[config.mk]
export PLATFORM = ihp-sg13g2
export DESIGN_NAME = vga_sprite_scanner
export DESIGN_NICKNAME = d
export VERILOG_FILES = /design/src/rtl/vga_timing_pkg.sv /design/src/rtl/pix_tick_gen.sv /design/src/rtl/vga_sprite_scanner.sv
export SDC_FILE = /design/constraint.sdc
export NUM_CORES = 1
export LEC_CHECK = 0
export ABC_AREA = 0
export BUFFER_PORTS_ARGS = -buffer_cell sg13g2_buf_2
export CAP_MARGIN = 0
export CORE_MARGIN = 18
export CORE_UTILIZATION = 62
export CTS_CLUSTER_DIAMETER = 30
export DETAILED_ROUTE_END_ITERATION = 12
export MAX_ROUTING_LAYER = Metal4
export PLACE_DENSITY = 0.86
export SETUP_SLACK_MARGIN = 0.2
export SLEW_MARGIN = 20
export SYNTH_ARGS = -nofsm -noshare
export SYNTH_HDL_FRONTEND = slang
export SYNTH_HIERARCHICAL = 1
export SYNTH_SLANG_ARGS = --single-unit
[constraint.sdc]
create_clock -name CLK -period 3.9 [get_ports CLK]
set_input_delay 0.39 -clock CLK [delete_from_list [all_inputs] [get_ports CLK]]
set_output_delay 0.39 -clock CLK [all_outputs]
set_load 0.05 [all_outputs]
[src/rtl/vga_timing_pkg.sv]
// VGA 640x480 timing constants shared by the sprite and display blocks,
// plus the bundle of registered per-pixel scanner outputs.
package vga_timing_pkg;

  localparam logic [9:0] H_VISIBLE    = 10'd640;
  localparam logic [9:0] H_FRONT      = 10'd16;
  localparam logic [9:0] H_SYNC       = 10'd96;
  localparam logic [9:0] H_BACK       = 10'd48;
  localparam logic [9:0] H_TOTAL      = H_VISIBLE + H_FRONT + H_SYNC + H_BACK;
  localparam logic [9:0] H_MAX        = H_TOTAL - 10'd1;
  localparam logic [9:0] H_SYNC_START = H_VISIBLE + H_FRONT;
  localparam logic [9:0] H_SYNC_END   = H_SYNC_START + H_SYNC;

  localparam logic [9:0] V_VISIBLE    = 10'd480;
  localparam logic [9:0] V_FRONT      = 10'd10;
  localparam logic [9:0] V_SYNC       = 10'd2;
  localparam logic [9:0] V_BACK       = 10'd33;
  localparam logic [9:0] V_TOTAL      = V_VISIBLE + V_FRONT + V_SYNC + V_BACK;
  localparam logic [9:0] V_MAX        = V_TOTAL - 10'd1;
  localparam logic [9:0] V_SYNC_START = V_VISIBLE + V_FRONT;
  localparam logic [9:0] V_SYNC_END   = V_SYNC_START + V_SYNC;

  typedef struct packed {
    logic       hsync;
    logic       vsync;
    logic       video_on;
    logic       in_pix;
    logic [9:0] hc;
    logic [9:0] vc;
  } scan_out_t;

  // Syncs are active-low, so idle means both high and nothing visible.
  localparam scan_out_t SCAN_IDLE = '{hsync: 1'b1, vsync: 1'b1, video_on: 1'b0,
                                      in_pix: 1'b0, hc: 10'd0, vc: 10'd0};

endpackage

[src/rtl/pix_tick_gen.sv]
// Free-running CLK divider: tick_o is high for one CLK out of every CLK_DIV.
module pix_tick_gen #(
  parameter int CLK_DIV = 4
) (
  input  logic clk_i,
  input  logic rst_i,
  output logic tick_o
);

  localparam int DW = (CLK_DIV > 1) ? $clog2(CLK_DIV) : 1;
  localparam logic [DW-1:0] DIV_LAST = DW'(CLK_DIV - 1);

  logic [DW-1:0] div_q, div_d;

  assign tick_o = (div_q == DIV_LAST);

  always_comb begin
    div_d = div_q + 1'b1;
    if (tick_o) div_d = '0;
  end

  always_ff @(posedge clk_i or posedge rst_i) begin
    if (rst_i) div_q <= '0;
    else       div_q <= div_d;
  end

endmodule

[src/rtl/vga_sprite_scanner.sv]
// VGA 640x480 raster scanner with a scaled sprite window and sprite-local coordinates.
// Define FRAME_LATCH_EN to sample spr_x/spr_y once per frame instead of using them live.
module vga_sprite_scanner
  import vga_timing_pkg::*;
#(
  parameter int CLK_DIV    = 4,
  parameter int SPR_W      = 30,
  parameter int SPR_H      = 7,
  parameter int SCALE_LOG2 = 2
) (
  input  logic       CLK,
  input  logic       RST,
  input  logic [9:0] spr_x,
  input  logic [9:0] spr_y,
  output logic       hsync,
  output logic       vsync,
  output logic       video_on,
  output logic       is_in_pixel,
  output logic [9:0] hc,
  output logic [9:0] vc,
  output logic       pix_tick
);

  localparam logic [10:0] WIN_W = 11'(SPR_W << SCALE_LOG2);
  localparam logic [10:0] WIN_H = 11'(SPR_H << SCALE_LOG2);

  logic        tick;
  logic [9:0]  h_q, h_d, v_q, v_d;
  logic        h_wrap, v_wrap;
  logic [9:0]  win_x, win_y;
  logic [10:0] x_end, y_end;
  logic        in_x, in_y, vis, in_win;
  scan_out_t   out_q, out_d;
  logic        pix_tick_q;

  pix_tick_gen #(.CLK_DIV(CLK_DIV)) u_tick_gen (
    .clk_i (CLK),
    .rst_i (RST),
    .tick_o(tick)
  );

  assign h_wrap = (h_q == H_MAX);
  assign v_wrap = (v_q == V_MAX);

  // h_q/v_q name the pixel presented on the next tick, so the first tick shows (0,0).
  always_comb begin
    h_d = h_q;
    v_d = v_q;
    if (tick) begin
      h_d = h_wrap ? 10'd0 : h_q + 10'd1;
      if (h_wrap) v_d = v_wrap ? 10'd0 : v_q + 10'd1;
    end
  end

`ifdef FRAME_LATCH_EN
  logic [9:0] sx_q, sy_q;

  always_ff @(posedge CLK or posedge RST) begin
    if (RST) begin
      sx_q <= '0;
      sy_q <= '0;
    end else if (tick && h_wrap && v_wrap) begin
      sx_q <= spr_x;
      sy_q <= spr_y;
    end
  end

  assign win_x = sx_q;
  assign win_y = sy_q;
`else
  assign win_x = spr_x;
  assign win_y = spr_y;
`endif

  // 11-bit upper bounds: a sprite near 1023 must not wrap back onto the screen.
  assign x_end  = {1'b0, win_x} + WIN_W;
  assign y_end  = {1'b0, win_y} + WIN_H;
  assign in_x   = (h_q >= win_x) && ({1'b0, h_q} < x_end);
  assign in_y   = (v_q >= win_y) && ({1'b0, v_q} < y_end);
  assign vis    = (h_q < H_VISIBLE) && (v_q < V_VISIBLE);
  assign in_win = vis && in_x && in_y;

  always_comb begin
    out_d          = SCAN_IDLE;
    out_d.hsync    = ~((h_q >= H_SYNC_START) && (h_q < H_SYNC_END));
    out_d.vsync    = ~((v_q >= V_SYNC_START) && (v_q < V_SYNC_END));
    out_d.video_on = vis;
    out_d.in_pix   = in_win;
    if (in_win) begin
      out_d.hc = h_q - win_x;
      out_d.vc = v_q - win_y;
    end
  end

  always_ff @(posedge CLK or posedge RST) begin
    if (RST) begin
      h_q        <= '0;
      v_q        <= '0;
      out_q      <= SCAN_IDLE;
      pix_tick_q <= 1'b0;
    end else begin
      h_q        <= h_d;
      v_q        <= v_d;
      pix_tick_q <= tick;
      if (tick) out_q <= out_d;
    end
  end

  assign hsync       = out_q.hsync;
  assign vsync       = out_q.vsync;
  assign video_on    = out_q.video_on;
  assign is_in_pixel = out_q.in_pix;
  assign hc          = out_q.hc;
  assign vc          = out_q.vc;
  assign pix_tick    = pix_tick_q;

endmodule

==> qor.yml <==
floorplanning:
  die_area_um2: 15700
  start_util_pct: 64.1
  die_w_um: 125
  ios: 47
  coreArea_um2: 7720
  num_rows: 23
  n_tap_cell: 0
  fp.dieH_um: 125
min_path:
  holdPathEnd: "u_tick_gen/div_q[1]"
  min_path_cells: 1
  hp-class: "register to register"
  min-delay-start: "u_tick_gen/div_q[1]"
sta:
  worst_pin_slew_ns: 0.417
  drv_fanout: 0
  fin_crit_ns: 1.94
  timing.slew.headroom_pct: 83.4
  rsz0062_at_grt: "no"
  clock_skew_ns: 0.00333
  hold_violations: 0
  clock.fmax_mhz: 514
  slew_violations: 0
  finalSetupViolCount: 0
  period_share_pct: 49.8
  timing.setup.tns_ns: 0
worst_setup_path:
  critPathLaunchType: "register"
  critical_path.slowest_cell: "nand4_1"
  reg2reg_slack_ns: 1.96
  reg2regPathDepth: 9
  cp_max_fo: 7
  path_cells: "nand2b_1, a221oi_1, o21ai_1, a21oi_1, o21ai_1, a221oi_1, nand4_1, buf_1, o21ai_1"
  reg2reg_from: "h_q[1]"
  cp.arrival_ns: 2.03
  rr_endpoint: "hc[0]"
  cpPeakStageDelay_ns: 0.40
  worst_setup_path_end_kind: "register"
  worstPathRequired_ns: 3.98
  crit_type: "register to register"
  cpMostUsedCell: "o21ai_1"
cts:
  clk_pin_slew_ns: 0.04
  cts.sink_count: 39
  cts_setup_buffers: 0
  cts_buffer_depth: 2
  numCtsBuffers: 9
  htreeDepth: 3
  tritoncts: "built"
  insertion_delay_ns: 0.22
  root_buffer: "buf_4"
  cts_resized: 0
  cts_hold_buffers: 0
place:
  place_area_um2: 5300
  place_inst: 395
  gp_routability_congestion: 0.584
  dp_hpwl_um: 7190
  port_buffers: 38
yosys:
  synth_cells: 352
  yosys-top-cells-count: "44 x o21ai_1, 39 x dfrbpq_1, 32 x nor2_1"
  synthDistinctLibCells: 36
  syn_area_um2: 4950
  synth_seq_cells: 39
  yosysMostFrequentCell: "o21ai_1"
  avgSynthCellArea_um2: 14.1
  synth_top_area_share_pct: 38.6
  synth.yosys.seq_area_share_pct: 38.6
  ys.flop_type: "dfrbpq_1"
  yosys_warnings: 4
  synth_largest_area_cell: "dfrbpq_1"
  synthTopCellsByArea: "dfrbpq_1 39%, xnor2_1 8.8%, o21ai_1 8.1%"
power:
  switchingPower_uw: 123
  p_per_area_nw_per_um2: 141
  p_int_uw: 642
  ir_drop_v: 0.00122
  power_leakage_nw: 164
  pwr-share-clk_pct: 22.1
  switching_share_pct: 16.1
  combPwrFrac_pct: 8.1
  pwr-share-seq_pct: 69.8
  power_uw: 766
global_routing:
  grt-ovfl-total: 0
  grt_pass1_vias: 2500
  grt_max_degree: 9
  grt_use_total_pct: 11.0
  grt_pass1_wl_um: 14400
  antenna_found_initial: 0
status:
  status: "complete, no violations"
cells_and_area:
  instances_no_fill: 405
  drive_gt1_share_pct: 13.3
  final_util_pct: 70.4
  syn_to_final_growth_pct: 9.86
  num_antenna_cells: 0
  final_cell_area_um2: 5440
  nets: 428
route:
  wl_metal2_um: 4740
  dr_wl_metal3_um: 3820
  wl_per_cell_um: 21.7
  final_antenna_net_count: 0
  totalWireLength_um: 8780
  dr.pass1.iters: 4
  drt_iter0_markers: 124
  drc: 0
  vias: 2503
  viasPerCell: 6.18
  metal4_length_um: 221
job:
  drv_cap: 0
==> metal layers <==
layer | track usage, % | up-vias | share of wire, %
Metal1 | - | 1310 | -
Metal2 | 20.7 | 1130 | 54
Metal5 | - | - | 0
Metal3 | 12.0 | 63 | 43
Metal4 | 0 | 0 | 2.5
==> final cells by class <==
cell class                      count  area (um2)
Clock inverter                      1        5.44
Fill cell                         399        2280
Inverter                           28         152
Timing Repair Buffer               55         468
Sequential cell                    39        1910
Multi-Input combinational cell    265        2710
Tie cell                            8        58.1
Clock buffer                        9         131
==> through the flow <==
step           hold slack, ns  setup WS [ns]
6_report                0.275           1.96
2_1_floorplan           0.246           2.27
5_1_grt                 0.281           1.81
4_1_cts                 0.276           1.99
3_5_place_dp            0.265           1.78
3_3_place_gp            0.259           1.85
==> cell usage in the layout, fill, tap and decap left out, drive strengths merged <==
cell and instances:
nor3 11, or4 1, a22oi 6, a21oi 15
xor2 14, nand2 23, o21ai 44, and3 2
mux2 1, nand4 7, and4 5, dfrbpq 39
nand3b 1, nor2 32, xnor2 30, nand3 9
inv 29, nand2b 23, nor2b 14, a221oi 8
buf 64, and2 6, or3 2, or2 5
nor4 4, a21o 2, tielo 8
==> worst max-delay path by stage <==
stage,startpoint,endpoint,slack [ns],cells after the start
floorplan,spr_x[0],hc[2],2.27,9
global placement,spr_y[2],hc[6],1.85,10
detailed placement,spr_x[0],hc[2],1.78,10
CTS,h_q[7],hc[2],1.99,9
global route,h_q[1],hc[2],1.81,9
finish,h_q[1],hc[0],1.96,9
==> critical path, delay by kind of cell (launching register included) <==
family                 cells  cell delay [ns]
AOI/OAI and AO/OA          6             0.83
buffers and inverters      1             0.23
DFF                        1             0.25
and+or+nand+nor            2             0.51
==> state kept, by name, summed over array words and instances, names as in the netlist <==
signal and flops:
h_q 10, v_q 10, hc 7, vc 5, u_tick_gen/div_q 2, hsync 1
is_in_pixel 1, pix_tick 1, video_on 1, vsync 1
==> cell families (layout without fill, tap and decap cells) <==
group,after synthesis,after routing,synth area share (%)
flip-flops,39,39,38.6
multiplexers,1,1,0.367
AND/OR/NAND/NOR,145,145,26.5
AO/OA/AOI/OAI,75,75,15.0
XOR/XNOR,44,44,12.9
other,1,8,0.147
buffers and inverters,47,93,6.45
==> power by group through the flow <==
stage          Sequential (mW)  Clock, mW  Combinational [mW]
6_report                 0.534      0.169              0.0621
5_1_grt                  0.533      0.188              0.0680
4_1_cts                  0.534      0.174              0.0613
3_5_place_dp             0.540          0              0.0611
3_3_place_gp             0.540          0              0.0598
2_1_floorplan            0.541          0              0.0426
No activity file was read; power rests on OpenSTA's default activity.
